The PDK used here is ASAP7 with modified .lib files: the timing, capacitance and power values were changed, while the .lef, .gds and wire RC files are unchanged. All results below are for the modified .lib, and differ from what the original PDK gives.

`src/rtl/clk_div_gen.sv`:
```
// clk_div_gen: runtime-programmable clock divider and tick generator.
// Produces a 50%-duty divided level (div_clk) and a one-cycle strobe (tick)
// at every half-period boundary. New half-periods are staged in a shadow
// register and only take effect at a phase boundary, so no runt phase occurs.
// Optional feature macro: CLK_DIV_RESTART_EN adds the 'restart' input, which
// forces an immediate phase restart.
module clk_div_gen #(
    parameter int WIDTH        = 27,
    parameter int DEFAULT_HALF = 100000000
) (
    input  logic             clk,
    input  logic             rst,
    input  logic             en,
    input  logic [WIDTH-1:0] div_in,
    input  logic             div_load,
    output logic             div_clk,
    output logic             tick,
    output logic             pending,
    output logic             cfg_err
`ifdef CLK_DIV_RESTART_EN
    ,
    input  logic             restart
`endif
);

    localparam logic [WIDTH-1:0] DEFAULT_HALF_C = WIDTH'(DEFAULT_HALF);
    localparam logic [WIDTH-1:0] ONE_C          = WIDTH'(1);
    localparam logic [WIDTH-1:0] ZERO_C         = {WIDTH{1'b0}};

    // Architectural state
    logic [WIDTH-1:0] count_r;
    logic [WIDTH-1:0] half_r;
    logic [WIDTH-1:0] pend_val_r;
    logic             pend_valid_r;
    logic             div_clk_r;
    logic             tick_r;
    logic             cfg_err_r;

    // Next-state values
    logic [WIDTH-1:0] count_nxt_s;
    logic [WIDTH-1:0] half_nxt_s;
    logic [WIDTH-1:0] pend_val_nxt_s;
    logic             pend_valid_nxt_s;
    logic             div_clk_nxt_s;
    logic             tick_nxt_s;
    logic             cfg_err_nxt_s;

    logic             restart_s;
    logic             terminal_s;

`ifdef CLK_DIV_RESTART_EN
    assign restart_s = restart;
`else
    assign restart_s = 1'b0;
`endif

    // Last cycle of the current half-period; half_r of 1 makes every cycle terminal.
    assign terminal_s = (count_r == (half_r - ONE_C));

    // Next-state: phase restart, counting/terminal handling, then shadow load.
    always_comb begin
        count_nxt_s      = count_r;
        half_nxt_s       = half_r;
        pend_val_nxt_s   = pend_val_r;
        pend_valid_nxt_s = pend_valid_r;
        div_clk_nxt_s    = div_clk_r;
        tick_nxt_s       = 1'b0;
        cfg_err_nxt_s    = 1'b0;

        if (restart_s) begin
            // Restart outranks enable and terminal handling; a pending value
            // is adopted immediately since this is a phase boundary too.
            count_nxt_s   = ZERO_C;
            div_clk_nxt_s = 1'b0;
            if (pend_valid_r) begin
                half_nxt_s       = pend_val_r;
                pend_valid_nxt_s = 1'b0;
            end else begin
                half_nxt_s       = half_r;
            end
        end else if (en) begin
            if (terminal_s) begin
                count_nxt_s   = ZERO_C;
                div_clk_nxt_s = ~div_clk_r;
                tick_nxt_s    = 1'b1;
                if (pend_valid_r) begin
                    half_nxt_s       = pend_val_r;
                    pend_valid_nxt_s = 1'b0;
                end else begin
                    half_nxt_s       = half_r;
                end
            end else begin
                count_nxt_s = count_r + ONE_C;
            end
        end else begin
            // Disabled: counter and level freeze, tick stays low.
            count_nxt_s = count_r;
        end

        // Load is evaluated after the apply so a load on a terminal edge
        // re-arms the shadow with the new value for the following boundary.
        if (div_load) begin
            if (div_in != ZERO_C) begin
                pend_val_nxt_s   = div_in;
                pend_valid_nxt_s = 1'b1;
            end else begin
                cfg_err_nxt_s    = 1'b1;
            end
        end else begin
            cfg_err_nxt_s = 1'b0;
        end
    end

    // State register with synchronous reset overriding every other input.
    always_ff @(posedge clk) begin
        if (rst) begin
            count_r      <= ZERO_C;
            half_r       <= DEFAULT_HALF_C;
            pend_val_r   <= ZERO_C;
            pend_valid_r <= 1'b0;
            div_clk_r    <= 1'b0;
            tick_r       <= 1'b0;
            cfg_err_r    <= 1'b0;
        end else begin
            count_r      <= count_nxt_s;
            half_r       <= half_nxt_s;
            pend_val_r   <= pend_val_nxt_s;
            pend_valid_r <= pend_valid_nxt_s;
            div_clk_r    <= div_clk_nxt_s;
            tick_r       <= tick_nxt_s;
            cfg_err_r    <= cfg_err_nxt_s;
        end
    end

    assign div_clk = div_clk_r;
    assign tick    = tick_r;
    assign pending = pend_valid_r;
    assign cfg_err = cfg_err_r;

endmodule

```
`config.mk`:
```
export PLATFORM = asap7
export DESIGN_NAME = clk_div_gen
export DESIGN_NICKNAME = d
export VERILOG_FILES = /design/src/rtl/clk_div_gen.sv
export SDC_FILE = /design/constraint.sdc
export NUM_CORES = 1
export LEC_CHECK = 0
export ABC_CLOCK_PERIOD_IN_PS = 710
export BUFFER_PORTS_ARGS = -buffer_cell BUFx2_ASAP7_75t_R
export CORE_MARGIN = 1
export CORE_UTILIZATION = 35
export CORNER = WC
export DETAILED_ROUTE_END_ITERATION = 10
export SETUP_SLACK_MARGIN = 50.0
export SYNTH_ARGS = -nofsm -noshare
export SYNTH_HDL_FRONTEND = slang
export SYNTH_SLANG_ARGS = --single-unit
export WC_NLDM_LIB_FILES = /design/modified/asap7sc7p5t_AO_RVT_SS_nldm_211120.lib /design/modified/asap7sc7p5t_INVBUF_RVT_SS_nldm_220122.lib /design/modified/asap7sc7p5t_OA_RVT_SS_nldm_211120.lib /design/modified/asap7sc7p5t_SIMPLE_RVT_SS_nldm_211120.lib /design/modified/asap7sc7p5t_SEQ_RVT_SS_nldm_220123.lib
```
`constraint.sdc`:
```
# times in ps, capacitances in fF
create_clock -name clk -period 710 [get_ports clk]
set_clock_uncertainty 15 [all_clocks]
set_input_delay 142 -clock clk [delete_from_list [all_inputs] [get_ports clk]]
set_output_delay 142 -clock clk [all_outputs]
set_load 2 [all_outputs]
```
`asap7_excerpts/config.mk`:
```
# Some lines of asap7/config.mk
# A value set with ?= is a default, which the design's own settings replace.
export DONT_USE_CELLS          = *x1p*_ASAP7* *xp*_ASAP7*
export DONT_USE_CELLS          += SDF* ICG*
export IO_PLACER_H             ?= M4
export IO_PLACER_V             ?= M5
export MIN_ROUTING_LAYER       ?= M2
export MIN_CLK_ROUTING_LAYER   ?= M4
export MAX_ROUTING_LAYER       ?= M7
```
`asap7_excerpts/tech.lef`:
```
# Some lines of asap7/lef/asap7_tech_1x_201209.lef
LAYER M1
  TYPE ROUTING ;
  DIRECTION VERTICAL ;
  PITCH 0.036 ;
  WIDTH 0.018 ;
END M1
LAYER M2
  TYPE ROUTING ;
  DIRECTION HORIZONTAL ;
  WIDTH 0.018 ;
  PITCH 0.045 0.036 ;
END M2
LAYER M3
  TYPE ROUTING ;
  DIRECTION VERTICAL ;
  PITCH 0.036 ;
  WIDTH 0.018 ;
END M3
LAYER M4
  TYPE ROUTING ;
  DIRECTION HORIZONTAL ;
  PITCH 0.048 ;
  WIDTH 0.024 ;
END M4
LAYER M5
  TYPE ROUTING ;
  DIRECTION VERTICAL ;
  PITCH 0.048 ;
  WIDTH 0.024 ;
END M5
LAYER M6
  TYPE ROUTING ;
  DIRECTION HORIZONTAL ;
  PITCH 0.064 ;
  WIDTH 0.032 ;
END M6
LAYER M7
  TYPE ROUTING ;
  DIRECTION VERTICAL ;
  PITCH 0.064 ;
  WIDTH 0.032 ;
  TYPE ROUTING ;
  DIRECTION VERTICAL ;
END M7
# Some lines of asap7/lef/asap7sc7p5t_28_R_1x_220121a.lef
SITE asap7sc7p5t
  CLASS CORE ;
  SIZE 0.054 BY 0.270 ;
END asap7sc7p5t
```
`asap7_excerpts/setRC.tcl`:
```
# Some lines of asap7/setRC.tcl
# kohm/um and fF/um, for estimates until the routed wires are extracted.
set_layer_rc -layer M2 -resistance 4.62311E-02 -capacitance 1.84542E-01
set_layer_rc -layer M3 -resistance 3.63251E-02 -capacitance 1.53955E-01
set_layer_rc -layer M4 -resistance 2.03083E-02 -capacitance 1.89434E-01
set_layer_rc -layer M5 -resistance 1.93005E-02 -capacitance 1.71593E-01
set_layer_rc -layer M6 -resistance 1.18619E-02 -capacitance 1.76146E-01
set_layer_rc -layer M7 -resistance 1.25311E-02 -capacitance 1.47030E-01
set_wire_rc -signal -resistance 3.23151E-02 -capacitance 1.73323E-01
set_wire_rc -clock -resistance 5.13971E-02 -capacitance 1.44549E-01
```
`asap7_excerpts/modified/cells.lib`:
```
/* Modified .lib (not the original ASAP7 values) */
/* Excerpt of the modified library that the flow read. It holds, for a selection of cell families,
   the type with the most total area after synthesis of run 1. Some cells of the worst setup path
   after layout of run 1 are included. Some of that path's arcs have their delay table, with only
   the index points near the path's slews and loads. Of an arc's conditions, only those that set its
   delay on the path are kept. Further tables are examples, with their first few index points only.
   All files have the units and conditions of the first. Everything else is left out. */
/* /design/modified/asap7sc7p5t_AO_RVT_SS_nldm_211120.lib (modified) */
library (asap7sc7p5t_AO_RVT_SS_nldm_211120) {
  delay_model : table_lookup;
  capacitive_load_unit (1,ff);
  leakage_power_unit : "1pW";
  time_unit : "1ps";
  voltage_unit : "1V";
  nom_voltage : 0.63;
  lu_table_template (delay_template_7x7_x1) {
    variable_1 : input_net_transition;
    variable_2 : total_output_net_capacitance;
  }
  cell (AO21x1_ASAP7_75t_R) {
    area : 0.08748;
    leakage_power () {
      value : 2696.51;
    }
    pin (Y) {
      direction : output;
      function : "(A1 * A2) + (B)";
      timing () {
        related_pin : "A1";
        timing_sense : positive_unate;
        timing_type : combinational;
        cell_fall (delay_template_7x7_x1) {
          index_1 ("10, 20");
          index_2 ("0.72, 1.44");
          values ( \
            "22.6651, 26.0747", \
            "24.7843, 28.1532" \
          );
        }
      }
    }
    pin (A1) {
      direction : input;
      capacitance : 0.607117;
      rise_capacitance : 0.607117;
      fall_capacitance : 0.598331;
    }
    pin (A2) {
      direction : input;
      capacitance : 0.623337;
      rise_capacitance : 0.623057;
      fall_capacitance : 0.623337;
    }
    pin (B) {
      direction : input;
      capacitance : 0.624386;
      rise_capacitance : 0.619902;
      fall_capacitance : 0.624386;
    }
  }
}
/* /design/modified/asap7sc7p5t_INVBUF_RVT_SS_nldm_220122.lib (modified) */
library (asap7sc7p5t_INVBUF_RVT_SS_nldm_211120) {
  lu_table_template (delay_template_7x7_x1) {
    variable_1 : input_net_transition;
    variable_2 : total_output_net_capacitance;
  }
  cell (BUFx2_ASAP7_75t_R) {
    area : 0.0729;
    leakage_power () {
      value : 3752.94;
    }
    pin (Y) {
      direction : output;
      function : "A";
    }
    pin (A) {
      direction : input;
      capacitance : 0.46598;
      rise_capacitance : 0.46598;
      fall_capacitance : 0.465865;
    }
  }
  cell (BUFx6f_ASAP7_75t_R) {
    area : 0.1458;
    pin (Y) {
      direction : output;
      function : "A";
      timing () {
        related_pin : "A";
        timing_sense : positive_unate;
        timing_type : combinational;
        cell_fall (delay_template_7x7_x1) {
          index_1 ("10, 20, 40, 80");
          index_2 ("2.88, 5.76");
          values ( \
            "27.6044, 31.221", \
            "31.4009, 35.0898", \
            "38.9008, 42.6149", \
            "49.9446, 53.9379" \
          );
        }
      }
    }
    pin (A) {
      direction : input;
      capacitance : 1.0297;
      rise_capacitance : 1.0297;
      fall_capacitance : 1.02858;
    }
  }
  cell (INVx1_ASAP7_75t_R) {
    area : 0.04374;
    leakage_power () {
      value : 1697.18;
    }
    pin (Y) {
      direction : output;
      function : "!A";
      timing () {
        related_pin : "A";
        timing_sense : negative_unate;
        timing_type : combinational;
        cell_rise (delay_template_7x7_x1) {
          index_1 ("5, 10, 20");
          index_2 ("0.72, 1.44, 2.88");
          values ( \
            "9.33987, 13.7459, 22.446", \
            "11.0032, 15.4396, 24.1496", \
            "14.2974, 18.8271, 27.5567" \
          );
        }
      }
    }
    pin (A) {
      direction : input;
      capacitance : 0.654006;
      rise_capacitance : 0.654006;
      fall_capacitance : 0.653267;
    }
  }
}
/* /design/modified/asap7sc7p5t_OA_RVT_SS_nldm_211120.lib (modified) */
library (asap7sc7p5t_OA_RVT_SS_nldm_211120) {
  lu_table_template (delay_template_7x7_x1) {
    variable_1 : input_net_transition;
    variable_2 : total_output_net_capacitance;
  }
  power_lut_template (power_template_7x7_x1) {
    variable_1 : input_transition_time;
    variable_2 : total_output_net_capacitance;
  }
  cell (OA211x2_ASAP7_75t_R) {
    area : 0.11664;
    leakage_power () {
      value : 6083.19;
    }
    pin (Y) {
      direction : output;
      function : "(A1 * B * C) + (A2 * B * C)";
      timing () {
        related_pin : "A1";
        timing_sense : positive_unate;
        timing_type : combinational;
        cell_rise (delay_template_7x7_x1) {
          index_1 ("5, 10, 20");
          index_2 ("1.44, 2.88");
          values ( \
            "37.4556, 43.9148", \
            "38.8292, 45.2726", \
            "41.7609, 48.2231" \
          );
        }
      }
      internal_power () {
        related_pin : "C";
        when : "(!A1 * A2 * B)";
        rise_power (power_template_7x7_x1) {
          index_1 ("5, 10");
          index_2 ("1.44, 2.88");
          values ( \
            "0.108153, 0.110987", \
            "0.107644, 0.110487" \
          );
        }
      }
    }
    pin (A1) {
      direction : input;
      capacitance : 0.493245;
      rise_capacitance : 0.490559;
      fall_capacitance : 0.493245;
    }
    pin (A2) {
      direction : input;
      capacitance : 0.524729;
      rise_capacitance : 0.524729;
      fall_capacitance : 0.524239;
    }
    pin (B) {
      direction : input;
      capacitance : 0.397787;
      rise_capacitance : 0.397787;
      fall_capacitance : 0.392329;
    }
    pin (C) {
      direction : input;
      capacitance : 0.40892;
      rise_capacitance : 0.40892;
      fall_capacitance : 0.401413;
    }
  }
}
/* /design/modified/asap7sc7p5t_SIMPLE_RVT_SS_nldm_211120.lib (modified) */
library (asap7sc7p5t_SIMPLE_RVT_SS_nldm_211120) {
  lu_table_template (delay_template_7x7_x1) {
    variable_1 : input_net_transition;
    variable_2 : total_output_net_capacitance;
  }
  power_lut_template (power_template_7x7_x1) {
    variable_1 : input_transition_time;
    variable_2 : total_output_net_capacitance;
  }
  cell (AND3x1_ASAP7_75t_R) {
    area : 0.08748;
    leakage_power () {
      value : 3784.58;
    }
    pin (Y) {
      direction : output;
      function : "(A * B * C)";
    }
    pin (A) {
      direction : input;
      capacitance : 0.663888;
      rise_capacitance : 0.661926;
      fall_capacitance : 0.663888;
    }
    pin (B) {
      direction : input;
      capacitance : 0.618471;
      rise_capacitance : 0.618471;
      fall_capacitance : 0.607401;
    }
    pin (C) {
      direction : input;
      capacitance : 0.617515;
      rise_capacitance : 0.617515;
      fall_capacitance : 0.604305;
    }
  }
  cell (AND5x1_ASAP7_75t_R) {
    area : 0.11664;
    pin (Y) {
      direction : output;
      function : "(A * B * C * D * E)";
      timing () {
        related_pin : "C";
        timing_sense : positive_unate;
        timing_type : combinational;
        cell_rise (delay_template_7x7_x1) {
          index_1 ("10, 20");
          index_2 ("5.76, 11.52, 23.04");
          values ( \
            "82.5263, 116.893, 184.162", \
            "84.5059, 118.878, 186.147" \
          );
        }
      }
    }
    pin (A) {
      direction : input;
      capacitance : 0.582039;
      rise_capacitance : 0.579925;
      fall_capacitance : 0.582039;
    }
    pin (B) {
      direction : input;
      capacitance : 0.524034;
      rise_capacitance : 0.524034;
      fall_capacitance : 0.512589;
    }
    pin (C) {
      direction : input;
      capacitance : 0.522432;
      rise_capacitance : 0.522432;
      fall_capacitance : 0.508944;
    }
    pin (D) {
      direction : input;
      capacitance : 0.522084;
      rise_capacitance : 0.522084;
      fall_capacitance : 0.509346;
    }
    pin (E) {
      direction : input;
      capacitance : 0.568088;
      rise_capacitance : 0.568088;
      fall_capacitance : 0.552574;
    }
  }
  cell (NAND2x1_ASAP7_75t_R) {
    area : 0.08748;
    leakage_power () {
      value : 2029.6;
    }
    pin (Y) {
      direction : output;
      function : "(!A) + (!B)";
      timing () {
        related_pin : "A";
        timing_sense : negative_unate;
        timing_type : combinational;
        cell_rise (delay_template_7x7_x1) {
          index_1 ("5, 10");
          index_2 ("0.72, 1.44, 2.88");
          values ( \
            "9.35964, 12.3275, 18.138", \
            "10.3877, 13.381, 19.2157" \
          );
        }
      }
    }
    pin (A) {
      direction : input;
      capacitance : 0.767666;
      rise_capacitance : 0.767666;
      fall_capacitance : 0.740709;
    }
    pin (B) {
      direction : input;
      capacitance : 0.767289;
      rise_capacitance : 0.767212;
      fall_capacitance : 0.767289;
    }
  }
  cell (NOR2x1_ASAP7_75t_R) {
    area : 0.08748;
    leakage_power () {
      value : 1880.02;
    }
    pin (Y) {
      direction : output;
      function : "(!A * !B)";
      timing () {
        related_pin : "A";
        timing_sense : negative_unate;
        timing_type : combinational;
        cell_rise (delay_template_7x7_x1) {
          index_1 ("5, 10");
          index_2 ("0.72, 1.44, 2.88");
          values ( \
            "8.92461, 11.9007, 17.7878", \
            "9.96915, 12.9673, 18.8787" \
          );
        }
      }
    }
    pin (A) {
      direction : input;
      capacitance : 0.883793;
      rise_capacitance : 0.858306;
      fall_capacitance : 0.883793;
    }
    pin (B) {
      direction : input;
      capacitance : 0.898315;
      rise_capacitance : 0.898315;
      fall_capacitance : 0.896695;
    }
  }
  cell (OR2x2_ASAP7_75t_R) {
    area : 0.08748;
    leakage_power () {
      value : 2774.79;
    }
    pin (Y) {
      direction : output;
      function : "(A) + (B)";
      timing () {
        related_pin : "B";
        timing_sense : positive_unate;
        timing_type : combinational;
        cell_fall (delay_template_7x7_x1) {
          index_1 ("10, 20");
          index_2 ("1.44, 2.88");
          values ( \
            "40.2883, 46.1369", \
            "43.4503, 49.3127" \
          );
        }
      }
    }
    pin (A) {
      direction : input;
      capacitance : 0.368967;
      rise_capacitance : 0.362422;
      fall_capacitance : 0.368967;
    }
    pin (B) {
      direction : input;
      capacitance : 0.37972;
      rise_capacitance : 0.37972;
      fall_capacitance : 0.378936;
    }
  }
  cell (XNOR2x2_ASAP7_75t_R) {
    area : 0.16038;
    leakage_power () {
      value : 7117.51;
    }
    pin (Y) {
      direction : output;
      function : "(A * B) + (!A * !B)";
      timing () {
        related_pin : "B";
        timing_sense : negative_unate;
        timing_type : combinational;
        when : "!A";
        cell_fall (delay_template_7x7_x1) {
          index_1 ("20, 40, 80");
          index_2 ("1.44, 2.88, 5.76");
          values ( \
            "60.9871, 67.089, 76.9471", \
            "66.8883, 73.0001, 82.8489", \
            "75.3114, 81.3879, 91.2346" \
          );
        }
      }
      internal_power () {
        related_pin : "B";
        when : "!A";
        rise_power (power_template_7x7_x1) {
          index_1 ("5, 10");
          index_2 ("1.44, 2.88, 5.76");
          values ( \
            "0.299838, 0.304116, 0.308257", \
            "0.297095, 0.301282, 0.305439" \
          );
        }
      }
    }
    pin (A) {
      direction : input;
      capacitance : 0.920235;
      rise_capacitance : 0.919405;
      fall_capacitance : 0.920235;
    }
    pin (B) {
      direction : input;
      capacitance : 0.875967;
      rise_capacitance : 0.875967;
      fall_capacitance : 0.789121;
    }
  }
}
/* /design/modified/asap7sc7p5t_SEQ_RVT_SS_nldm_220123.lib (modified) */
library (asap7sc7p5t_SEQ_RVT_SS_nldm_220123) {
  lu_table_template (delay_template_7x7) {
    variable_1 : input_net_transition;
    variable_2 : total_output_net_capacitance;
  }
  power_lut_template (passive_power_template_7x1) {
    variable_1 : input_transition_time;
  }
  cell (DFFHQNx1_ASAP7_75t_R) {
    area : 0.2916;
    leakage_power () {
      value : 4659.4;
    }
    pin (QN) {
      direction : output;
      function : "IQN";
      timing () {
        related_pin : "CLK";
        timing_sense : non_unate;
        timing_type : rising_edge;
        cell_rise (delay_template_7x7) {
          index_1 ("40, 80");
          index_2 ("1.44, 2.88");
          values ( \
            "68.3837, 78.0187", \
            "76.3607, 85.9982" \
          );
        }
      }
    }
    pin (CLK) {
      direction : input;
      capacitance : 0.509167;
      rise_capacitance : 0.509086;
      fall_capacitance : 0.509167;
      internal_power () {
        when : "(!D * !QN)";
        fall_power (passive_power_template_7x1) {
          index_1 ("5, 10");
          values ( \
            "0.401659, 0.399787" \
          );
        }
      }
    }
    pin (D) {
      direction : input;
      capacitance : 0.598188;
      rise_capacitance : 0.598188;
      fall_capacitance : 0.591269;
    }
    ff (IQN,IQNN) {
      clocked_on : "CLK";
      next_state : "!D";
    }
  }
}
```
# results with the modified .lib
=== Word level (Yosys, flattened, before mapping) ===
Index checks and enable logic that the tools add are counted.
Widths: inputs -> output; s select.

* Divide/modulo/power cells: 0
* Multiplexer cells: 7
* Equal/unequal tests: 1
* Bitwise gates (word level): 3
* Order comparisons: 0
* Shifts and indexed selects: 0
* $add $sub $neg: 2
* Multipliers: 0
* Reductions and logical operators: 6

{| class="wikitable"
|+ Operator list
! kind !! count
|-
| $add 27x1->27 const B || 1
|-
| $eq 27x27->1 || 1
|-
| $mux 27 || 1
|-
| $reduce_bool 27->1 || 1
|-
| $sub 27x1->27 const B || 1
|-
| $mux 1 || 6
|-
| $reduce_and 2->1 || 2
|-
| $reduce_or 2->1 || 2
|-
| $not 1->1 || 3
|-
| $reduce_and 3->1 || 1
|}

* Bits in latches: 0
* Input bits: 31
* Memory bits (writable): 0
* Memories: 0
* ROM bits: 0
* Word-level logic and storage cells: 26
* Bits in registers: 85
* Output and inout bits: 4

=== Logic depth before layout (Yosys ltp) ===
Gate-level depths: netlist of run 1.

* Depth in word-level cells: 6
* Mapped depth: 12
* Depth with buffers taken out: 8

=== Worst setup path after synthesis of run 1 ===
No wires, ideal clock.

* Kind: input-to-reg
* Start point: in en
* End point: reg count_r[26]
* Data required time: 673.5 ps
* Path buffers: 1
* Arrival: 644.7 ps
* Path slack: 28.8 ps
* Setup time: 21.5 ps
* Stages: 9
* Path through: INVx1 OR4x1 OR5x1 BUFx2 OR5x1 OR2x2 OR3x1 XOR2x2 AND2x2

{| class="wikitable"
|+ RTL lines
! item !! RTL line !! source
|-
| from (decl) || 13 || <nowiki>input logic en,</nowiki>
|-
| to (signal assigned) || 125 || <nowiki>count_r <= count_nxt_s;</nowiki>
|-
| to (decl) || 31 || <nowiki>logic [WIDTH-1:0] count_r;</nowiki>
|}

=== Worst setup path in the final report of run 1 ===
* Start point: reg half_r[1]
* End point: reg half_r[26]

* Longest elaborated chain between the ends: 3

{| class="wikitable"
|+ RTL lines
! item !! RTL line !! source
|-
| from (decl) || 32 || <nowiki>logic [WIDTH-1:0] half_r;</nowiki>
|-
| from (signal assigned) || 126 || <nowiki>half_r <= half_nxt_s;</nowiki>
|-
| $sub 27x1->27 || 58 || <nowiki>assign terminal_s = (count_r == (half_r - ONE_C));</nowiki>
|-
| $eq 27x27->1 || 58 ||
|-
| $reduce_and 3->1 (no line) || - ||
|}

No other way between the ends.
A chain may end at the register's enable or synchronous reset.

=== Cells and area after synthesis of run 1, for the excerpt's cell types ===
{| class="wikitable"
|+ Instances and area
! cell !! count !! total area (µm²)
|-
| DFFHQNx1 || 85 || 24.786
|-
| XNOR2x2 || 35 || 5.613
|-
| OA211x2 || 43 || 5.016
|-
| NAND2x1 || 45 || 3.937
|-
| AO21x1 || 43 || 3.762
|-
| AND3x1 || 41 || 3.587
|-
| OR2x2 || 21 || 1.837
|-
| BUFx2 || 24 || 1.750
|-
| INVx1 || 40 || 1.750
|-
| NOR2x1 || 6 || 0.525
|-
| AND5x1 || 2 || 0.233
|-
| types not in the excerpt (15) || 103 || 11.300
|-
| all cells || 488 || 64.094
|}

=== Cell delays on the worst setup path of the routed design of run 1 ===
Loads are pin plus wire capacitance. Wire resistance can move a delay away from a plain table lookup.

* Kind: reg-to-reg
* Launch clock arrival: 105.0 ps

{| class="wikitable"
|+ Arc by arc
! cell !! arc !! transitions !! wire delay to the input (ps) !! input slew (ps) !! fanout !! load capacitance (fF) !! cell delay (ps) !! arrival at the output (ps)
|-
| DFFHQNx1 || CLK to QN || rise to rise || 0.0 || 47.6 || 2 || 1.52 || 70.4 || 175.4
|-
| AND4x2 || B to Y || rise to rise || 0.2 || 30.8 || 5 || 4.23 || 62.7 || 238.3
|-
| BUFx3 || A to Y || rise to rise || 0.7 || 43.2 || 2 || 1.43 || 37.7 || 276.7
|-
| AND5x1 || C to Y || rise to rise || 0.2 || 15.8 || 1 || 1.10 || 55.9 || 332.7
|-
| XNOR2x2 || B to Y || rise to fall || 0.1 || 27.2 || 2 || 1.35 || 62.7 || 395.5
|-
| OR3x1 || B to Y || fall to fall || 0.2 || 19.8 || 1 || 0.45 || 48.7 || 444.3
|-
| OR5x1 || E to Y || fall to fall || 0.0 || 17.8 || 1 || 0.54 || 80.1 || 524.5
|-
| OR3x2 || A to Y || fall to fall || 0.0 || 26.4 || 4 || 4.06 || 73.9 || 598.4
|-
| BUFx6f || A to Y || fall to fall || 0.7 || 42.7 || 2 || 3.14 || 39.9 || 639.0
|-
| BUFx6f || A to Y || fall to fall || 0.2 || 14.6 || 7 || 5.60 || 32.3 || 671.5
|-
| OR2x2 || B to Y || fall to fall || 1.3 || 19.2 || 1 || 0.61 || 39.8 || 712.6
|-
| AO21x1 || A1 to Y || fall to fall || 0.0 || 14.9 || 1 || 0.65 || 23.4 || 736.0
|}

* Arrival: 736.1 ps
* Data required time: 797.1 ps
* Path slack: 61.1 ps

# results with the modified .lib
==> results.sh, run 1 <==
export IMPL_crit_type="reg2reg"
export IMPL_end_kind="flip-flop"
export IMPL_dp_hpwl_microns=875
export IMPL_status="finished, final reports clean"
export IMPL_reg2reg_to="half_r[26]"
export IMPL_maxSlewViolCount=0
export IMPL_ys_seq_area_frac=0.387
export IMPL_die_area_sq_um=241
export IMPL_h_tree_depth=3
export IMPL_postSynthCellCount=488
export IMPL_start_kind="flip-flop"
export IMPL_layout_commonest_cell="DFFHQNx1"
export IMPL_routedWlPerCell_microns=1.89
export IMPL_r2r_start="half_r[1]"
export IMPL_power_density_mw_per_mm2=2420
export IMPL_first_pass_iters=3
export IMPL_grt_pass1_wl_microns=1970
export IMPL_synthesis_area_sq_um=64.1
export IMPL_coreArea_sq_um=179
export IMPL_crit_chain="AND4x2 -> BUFx3 -> AND5x1 -> XNOR2x2 -> OR3x1 -> OR5x1 -> OR3x2 -> BUFx6f -> BUFx6f -> OR2x2 -> AO21x1"
export IMPL_setup_viol=0
export IMPL_cp_top_family="simple AND/OR/NAND/NOR gates"
export IMPL_syn_to_final_growth_pct=16.7
export IMPL_ir_drop_v=0.000813
export IMPL_grt_ovfl_total=0
export IMPL_rows=49
export IMPL_rsz0062_at_grt="false"
export IMPL_stdcell_area_sq_um=74.8
export IMPL_avgSynthCellArea_sq_um=0.131
export IMPL_crit_required_ps=797
export IMPL_fmax_mhz=1540
export IMPL_clock_latency_ps=105
export IMPL_final_cell_mix="DFFHQNx1, BUFx3, NAND2x1"
export IMPL_hp_start="half_r[26]"
export IMPL_cts_root_buf="BUFx4"
export IMPL_start_util=0.359
export IMPL_first_iter_violations=104
export IMPL_slowest_stage="OR5x1"
export IMPL_fillers=858
export IMPL_ff2ff_path_depth=11
export IMPL_syn_num_nets=519
export IMPL_clkTransAtPathRegs_ps=48
export IMPL_total_power_mw=0.181
export IMPL_grt_max_degree=32
export IMPL_worstHoldPathCells=2
export IMPL_tightest_slew_ps=200
export IMPL_grt_usage=0.0620
export IMPL_synthDistinctLibCells=26
export IMPL_slowest_delay_ps=80
export IMPL_vias_per_cell=6.80
export IMPL_worst_r2r_setup_slack_ps=61
export IMPL_clockBufferDepth=2
export IMPL_num_antenna_cells=0
export IMPL_drv_cap=0
export IMPL_synth_seq_cells=85
export IMPL_slew_headroom=0.376
export IMPL_tns_ps=0
export IMPL_fin_util=0.419
export IMPL_wirelength_microns=1250
export IMPL_io_buffers=34
export IMPL_path_buf_inv=3
export IMPL_ant_nets=0
export IMPL_tritoncts="done"
export IMPL_clock_sinks=85
export IMPL_drcViolationCount=0
export IMPL_fp_dieH_microns=15.5
export IMPL_cp_data_arrival_time_ps=736
export IMPL_cts_inserted_buffers=9
export IMPL_drive_gt1_frac=0.422
export IMPL_crit_top_cell="BUFx6f"
export IMPL_p_leak_nw=2110
export IMPL_vias=4502
export IMPL_worst_hold_slack_ps=62.8
export IMPL_gp_congestion=0.566
export IMPL_grt_pass1_vias=4109
export IMPL_finalNetCount=590
export IMPL_layout_min_cycle_time_ps=649
export IMPL_chipWidth_microns=15.5
export IMPL_min_path_type="reg2reg"
export IMPL_yosysWarnings=1
export IMPL_place_area_sq_um=69.1
export IMPL_io_pins=35
export IMPL_hold_viol=0
export IMPL_holdPathEnd="half_r[26]"
export IMPL_path_max_fanout=7
export IMPL_fin_crit_sh=0.914
where the power goes:
part | total (mW) | switching (mW) | internal [mW]
clock network | 0.0633 | 0.0430 | 0.0202
logic | 0.0155 | 0.00728 | 0.00651
registers | 0.103 | 0.00128 | 0.101
total | 0.181 | 0.0516 | 0.128
sequential cells by signal, indices dropped and copies added (netlist names):
| signal | count |
|---|---|
| tick | 1 |
| pending | 1 |
| cfg_err | 1 |
| half_r | 27 |
| div_clk | 1 |
| pend_val_r | 27 |
| count_r | 27 |
worst max-delay path by stage:
stage	slack (ps)	cells after the start	end	startpoint
after floorplan	39	9	count_r[26]	en
after global placement	24	9	count_r[26]	en
after detailed placement	23	9	count_r[26]	en
after CTS	50	10	half_r[14]	half_r[5]
after global routing	45	11	half_r[17]	half_r[2]
final	61	11	half_r[26]	half_r[1]
tightest hold or removal path, cell delays in order, from the launching register on:
cell	delay, ps
DFFHQNx1	69
NAND2x1	10
AO21x1	21
metal layers:
| layer | track usage | routed length, microns | up-vias |
|---|---|---|---|
| M7 | 0 | 0 | - |
| M6 | 0 | 0 | 0 |
| M5 | 0.0190 | 29 | 0 |
| M4 | 0.0163 | 70 | 29 |
| M3 | 0.120 | 610 | 179 |
| M2 | 0.147 | 542 | 2442 |
| M1 | - | - | 1852 |
kinds of logic (layout without fill, tap and decap cells):
family,count (synthesis),after routing,synth area share
DFF,85,85,0.387
AOI/OAI and AO/OA,104,104,0.172
and+or+nand+nor,182,182,0.263
xor gates and xnor gates,46,46,0.115
buffers and inverters,71,147,0.0641
Yosys cell counts:
cell	instances	area, sq um
OR5x1	9	1.05
XOR2x2	11	1.76
OA211x2	43	5.02
AOI211x1	1	0.175
NOR3x1	1	0.160
NOR2x1	6	0.525
AND3x1	41	3.59
AND2x2	6	0.525
NAND2x1	45	3.94
DFFHQNx1	85	24.8
OR2x2	21	1.84
OR3x1	16	1.40
XNOR2x2	35	5.61
OA21x2	2	0.204
AO21x1	43	3.76
OR4x1	16	1.63
AND4x1	19	1.94
AND5x1	2	0.233
BUFx3	7	0.612
INVx1	40	1.75
AOI22x1	1	0.146
OAI21x1	6	0.700
AO32x1	1	0.117
AOI21x1	5	0.583
OAI22x1	2	0.292
BUFx2	24	1.75
stage by stage:
step	worst slack [ps]	cells
after detailed placement	23.3	608
after CTS	50.1	631
final	61.1	662
after floorplan	38.9	488
after global placement	23.6	608
after global routing	45.2	662
what timing repair did:
action                     CTS  global route
hold buffers                 0             0
resized for setup            8            14
gates cloned                 2             2
setup buffers                5            29
pin swaps                    2             8
setup endpoints to repair   48            51
area by class of cell:
type	instances	area [sq um]	share of cell area
multi-input cells	332	35.5	0.475
flip-flops and latches	85	24.8	0.332
repair buffers	91	8.03	0.107
well taps	98	2.86	0.0382
inverters	40	1.91	0.0255
clock buffers	12	1.33	0.0177
clock inverters	4	0.379	0.00507
(Power assumes the default switching activity.)
==> run 2: changes to the inputs <==
--- a/config.mk
+++ b/config.mk
@@ -7,10 +7,12 @@
 export LEC_CHECK = 0
 export ABC_CLOCK_PERIOD_IN_PS = 710
 export BUFFER_PORTS_ARGS = -buffer_cell BUFx2_ASAP7_75t_R
-export CORE_MARGIN = 1
-export CORE_UTILIZATION = 35
+export CORE_MARGIN = 3
+export CORE_UTILIZATION = 55
 export CORNER = WC
 export DETAILED_ROUTE_END_ITERATION = 10
+export HOLD_SLACK_MARGIN = 15.0
+export PLACE_DENSITY = 0.76
 export SETUP_SLACK_MARGIN = 50.0
 export SYNTH_ARGS = -nofsm -noshare
 export SYNTH_HDL_FRONTEND = slang
# results with the modified .lib
==> run 2 against run 1 <==
  * Critical path depth is 2 lower
  * Design area fell by 1.9%
  * Combinational power about the same
  * Routed wire length down 1.1%
  * Clock-buffer cell count unchanged
  * Sequential power hardly changed
  * Core utilization rose by 23 points
  * Flip-flop and latch count unchanged
  * First-iteration DRC count increased by 24%
==> results.sh, run 2 (synthesis gave the netlist of run 1 again) <==
export IMPL_fmax_mhz=1530
export IMPL_grt_pass1_vias=4002
export IMPL_reg_top3="count_r (27), half_r (27), pend_val_r (27)"
export IMPL_fillers=564
export IMPL_tightest_slew_ps=197
export IMPL_slowest_delay_ps=89
export IMPL_io_buffers=34
export IMPL_min_path_type="reg2reg"
export IMPL_h_tree_depth=3
export IMPL_status="finished, final reports clean"
export IMPL_ir_drop_v=0.00178
export IMPL_setup_viol=0
export IMPL_crit_chain="AND4x2 -> AND4x2 -> BUFx6f -> AND3x1 -> XNOR2x2 -> OR5x1 -> OR3x2 -> BUFx4f -> OA211x2"
export IMPL_tns_ps=0
export IMPL_worst_slack_ps=58.1
export IMPL_worstHoldPathCells=2
export IMPL_layout_min_cycle_time_ps=652
export IMPL_num_antenna_cells=0
export IMPL_start_kind="flip-flop"
export IMPL_layout_commonest_cell="DFFHQNx1"
export IMPL_ant_nets=0
export IMPL_crit_required_ps=796
export IMPL_drive_gt1_frac=0.405
export IMPL_rows=39
export IMPL_grt_max_degree=40
export IMPL_first_pass_iters=4
export IMPL_final_cell_mix="DFFHQNx1, NAND2x1, AO21x1, OA211x2, AND3x1"
export IMPL_clkTransAtPathRegs_ps=45
export IMPL_drv_cap=0
export IMPL_slew_headroom=0.385
export IMPL_ff2ff_path_depth=9
export IMPL_die_area_sq_um=282
export IMPL_crit_type="reg2reg"
export IMPL_place_ws_ps=10.7
export IMPL_start_util=0.566
export IMPL_hold_viol=0
export IMPL_fin_crit_sh=0.918
export IMPL_grt_usage=0.0503
export IMPL_path_max_fanout=13
export IMPL_slowest_stage="OR3x2"
export IMPL_clockBufferDepth=2
export IMPL_cp_data_arrival_time_ps=738
export IMPL_tritoncts="done"
export IMPL_wirelength_microns=1240
export IMPL_crit_cells=9
export IMPL_maxSlewViolCount=0
export IMPL_worst_hold_slack_ps=63.4
export IMPL_io_pins=35
export IMPL_cts_inserted_buffers=9
export IMPL_drcViolationCount=0
export IMPL_fp_dieH_microns=16.8
export IMPL_gp_congestion=0.584
export IMPL_path_buf_inv=2
export IMPL_end_kind="flip-flop"
export IMPL_holdBufCountCts=0
export IMPL_first_iter_violations=129
export IMPL_cp_top_family="simple AND/OR/NAND/NOR gates"
export IMPL_fin_util=0.648
export IMPL_clock_latency_ps=105
export IMPL_chipWidth_microns=16.8
export IMPL_syn_to_final_growth_pct=14.5
export IMPL_crit_top_cell="AND4x2"
export IMPL_vias_per_cell=7.15
export IMPL_clock_sinks=85
export IMPL_cts_root_buf="BUFx4"
export IMPL_coreArea_sq_um=113
export IMPL_dp_hpwl_microns=885
export IMPL_routedWlPerCell_microns=1.96
export IMPL_grt_pass1_wl_microns=1890
export IMPL_rsz0062_at_grt="true"
export IMPL_grt_ovfl_total=0
export IMPL_p_leak_nw=2060
export IMPL_vias=4514
export IMPL_power_density_mw_per_mm2=2530
export IMPL_finalNetCount=579
-- run 2: metrics by stage --
step	std cells	power (mW)	instance area (sq um)
after floorplan	488	0.119	64.3
after global placement	585	0.122	68.2
after detailed placement	585	0.122	68.2
after CTS	605	0.186	70.6
after global routing	631	0.191	73.4
final	631	0.186	73.4
-- run 2: layer usage --
metal	GRT usage	routed length [microns]
M2	0.107	477
M3	0.0945	589
M4	0.0247	125
M5	0.0202	45
M6	0	0
M7	0	0
-- run 2: where the power goes --
part / internal [mW] / total (mW) / leakage (nW) / switching [mW]
registers: 0.101 / 0.103 / 346 / 0.00128
clock network: 0.0252 / 0.0676 / 72.1 / 0.0423
logic: 0.00652 / 0.0154 / 1650 / 0.00720
total: 0.133 / 0.186 / 2060 / 0.0508
-- run 2: path summary, 6_finish.rpt --
check,from,endpoint,slack [ps]
worst max-delay path,half_r[11],half_r[2],58
worst min-delay path,half_r[26],half_r[26],63
worst min register to register,half_r[26],half_r[26],63
worst max register to register,half_r[11],half_r[2],58
-- run 2: what timing repair did --
item / CTS / global route
setup buffers: 2 / 24
gates resized for setup: 7 / 12
pin swaps: 0 / 4
cloned: 2 / 2
endpoints found under the setup margin: 48 / 28
-- run 2: area by class of cell --
type | count | area [sq um] | area share
multi-input combinational | 332 | 35.4 | 0.482
sequential | 85 | 24.8 | 0.338
timing repair buffer | 80 | 7.09 | 0.0966
tap | 78 | 2.27 | 0.0310
inverter | 40 | 1.91 | 0.0260
clock buffer | 12 | 1.59 | 0.0217
clock inverter | 4 | 0.365 | 0.00497
-- run 2: worst reg2reg max path, delay by kind of cell (launching register included) --
| family | cells | stage delay, ps |
|---|---|---|
| AOI/OAI and AO/OA | 1 | 54 |
| xor gates and xnor gates | 1 | 60 |
| buffers and inverters | 2 | 98 |
| DFF | 1 | 89 |
| and+or+nand+nor | 5 | 333 |
==> run 3: changes to the inputs <==
--- a/config.mk
+++ b/config.mk
@@ -7,12 +7,12 @@
 export LEC_CHECK = 0
 export ABC_CLOCK_PERIOD_IN_PS = 710
 export BUFFER_PORTS_ARGS = -buffer_cell BUFx2_ASAP7_75t_R
-export CORE_MARGIN = 3
+export CORE_MARGIN = 1
 export CORE_UTILIZATION = 55
 export CORNER = WC
 export DETAILED_ROUTE_END_ITERATION = 10
-export HOLD_SLACK_MARGIN = 15.0
-export PLACE_DENSITY = 0.76
+export HOLD_SLACK_MARGIN = 5.0
+export PLACE_DENSITY_LB_ADDON = 0.12
 export SETUP_SLACK_MARGIN = 50.0
 export SYNTH_ARGS = -nofsm -noshare
 export SYNTH_HDL_FRONTEND = slang
# results with the modified .lib
==> run 3 against run 2 <==
  * Setup slack better by 1.2 ps
  * Fmax rose by 0.19%
  * Core utilization shrank 0.44 points
  * Power is 1.2% higher
  * Largest cell class unchanged
  * Flip-flop and latch count is the same
  * Critical path type unchanged
  * Largest power group unchanged
==> results.sh, run 3 (synthesis gave the netlist of run 1 again) <==
export IMPL_status="finished, final reports clean"
export IMPL_r2r_start="half_r[11]"
export IMPL_layout_min_cycle_time_ps=651
export IMPL_fp_dieH_microns=12.8
export IMPL_cts_root_buf="BUFx4"
export IMPL_place_ws_ps=23.6
export IMPL_tritoncts="done"
export IMPL_path_buf_inv=2
export IMPL_crit_top_cell="AND4x1"
export IMPL_clock_latency_ps=109
export IMPL_first_pass_iters=4
export IMPL_crit_type="reg2reg"
export IMPL_routedWlPerCell_microns=1.83
export IMPL_hold_viol=0
export IMPL_num_antenna_cells=0
export IMPL_final_cell_mix="DFFHQNx1, NAND2x1, AO21x1, OA211x2, AND3x1"
export IMPL_hp_start="half_r[26]"
export IMPL_cts_inserted_buffers=9
export IMPL_drv_cap=0
export IMPL_cp_top_family="simple AND/OR/NAND/NOR gates"
export IMPL_reg2reg_to="half_r[9]"
export IMPL_grt_pass1_wl_microns=1850
export IMPL_grt_max_degree=41
export IMPL_power_density_mw_per_mm2=2580
export IMPL_rows=39
export IMPL_crit_chain="AND4x1 -> AND4x1 -> BUFx3 -> AND3x1 -> XNOR2x2 -> OR5x1 -> OR3x2 -> BUFx10 -> NAND2x1 -> OA211x2"
export IMPL_drcViolationCount=0
export IMPL_slew_headroom=0.381
export IMPL_clkTransAtPathRegs_ps=51
export IMPL_grt_pass1_vias=3982
export IMPL_tns_ps=0
export IMPL_ff2ff_path_depth=10
export IMPL_setup_viol=0
export IMPL_timing_critical_path_from="half_r[11]"
export IMPL_start_util=0.566
export IMPL_stdcell_count=627
export IMPL_dp_hpwl_microns=810
export IMPL_path_max_fanout=15
export IMPL_drive_gt1_frac=0.397
export IMPL_cp_data_arrival_time_ps=724
export IMPL_crit_cells=10
export IMPL_crit_end="half_r[9]"
export IMPL_rsz0062_at_grt="true"
export IMPL_first_iter_violations=117
export IMPL_h_tree_depth=3
export IMPL_reg_top3="count_r (27), half_r (27), pend_val_r (27)"
export IMPL_coreArea_sq_um=113
export IMPL_io_buffers=34
export IMPL_end_kind="flip-flop"
export IMPL_start_kind="flip-flop"
export IMPL_worst_slack_ps=59.3
export IMPL_fin_util=0.644
export IMPL_finalNetCount=575
export IMPL_tightest_slew_ps=198
export IMPL_ir_drop_v=0.00201
export IMPL_min_path_type="reg2reg"
export IMPL_crit_required_ps=783
export IMPL_slowest_stage="DFFHQNx1"
export IMPL_worst_hold_slack_ps=63.2
export IMPL_grt_ovfl_total=0
export IMPL_grt_usage=0.0867
export IMPL_maxSlewViolCount=0
export IMPL_vias_per_cell=6.98
export IMPL_fmax_mhz=1540
export IMPL_ant_nets=0
export IMPL_gp_congestion=0.603
export IMPL_p_leak_nw=2010
export IMPL_syn_to_final_growth_pct=13.7
export IMPL_clock_sinks=85
export IMPL_vias=4378
export IMPL_wirelength_microns=1150
export IMPL_io_pins=35
export IMPL_chipWidth_microns=12.8
export IMPL_die_area_sq_um=164
export IMPL_clockBufferDepth=2
export IMPL_fin_crit_sh=0.917
export IMPL_slowest_delay_ps=85
export IMPL_layout_commonest_cell="DFFHQNx1"
export IMPL_dp_cells=592
export IMPL_holdBufCountCts=0
export IMPL_worst_r2r_setup_slack_ps=59
run 3: timing repair:
item | in CTS | in global routing
endpoints found under the setup margin | 36 | 49
pin swaps | 0 | 3
resized for setup | 5 | 6
setup buffers | 2 | 15
gates cloned | 0 | 2
run 3: report_power, final:
part           leakage [nW]  internal (mW)  switching (mW)
logic                  1590        0.00652         0.00719
registers               345          0.101         0.00127
clock network          73.6         0.0248          0.0451
run 3: layout make-up:
class | instances | area (sq um)
Fill cell | 622 | 40.3
Multi-Input combinational cell | 332 | 35.3
Sequential cell | 85 | 24.8
Timing Repair Buffer | 76 | 6.39
Tap cell | 78 | 2.27
Inverter | 40 | 1.91
Clock buffer | 11 | 1.47
Clock inverter | 5 | 0.714
run 3: how the worst min path moves through the flow:
stage | endpoint | cells after the start | slack [ps]
floorplan | half_r[26] | 2 | 60
detailed placement | half_r[26] | 2 | 63
global placement | half_r[26] | 2 | 63
CTS | half_r[26] | 2 | 64
finish | half_r[26] | 2 | 63
global route | pend_val_r[20] | 2 | 59
run 3: per-layer routing:
layer  vias up  global-route usage  wire length (microns)
M4          27              0.0359                     72
M6           0                   0                      0
M7           -                   0                      0
M5           0              0.0218                     25
M2        2367               0.208                    506
M3         162               0.161                    541
M1        1822                   -                      -
run 3: stage by stage:
step | power (mW) | instance area (sq um)
finish | 0.188 | 72.9
global route | 0.194 | 72.9
CTS | 0.189 | 71.3
detailed placement | 0.122 | 68.8
global placement | 0.122 | 68.8
floorplan | 0.119 | 64.3
run 3: worst register-to-register path: stages (launching register included):
cell	delay, ps
DFFHQNx1	85
AND4x1	64
AND4x1	63
BUFx3	49
AND3x1	41
XNOR2x2	62
OR5x1	66
OR3x2	77
BUFx10	57
NAND2x1	15
OA211x2	39
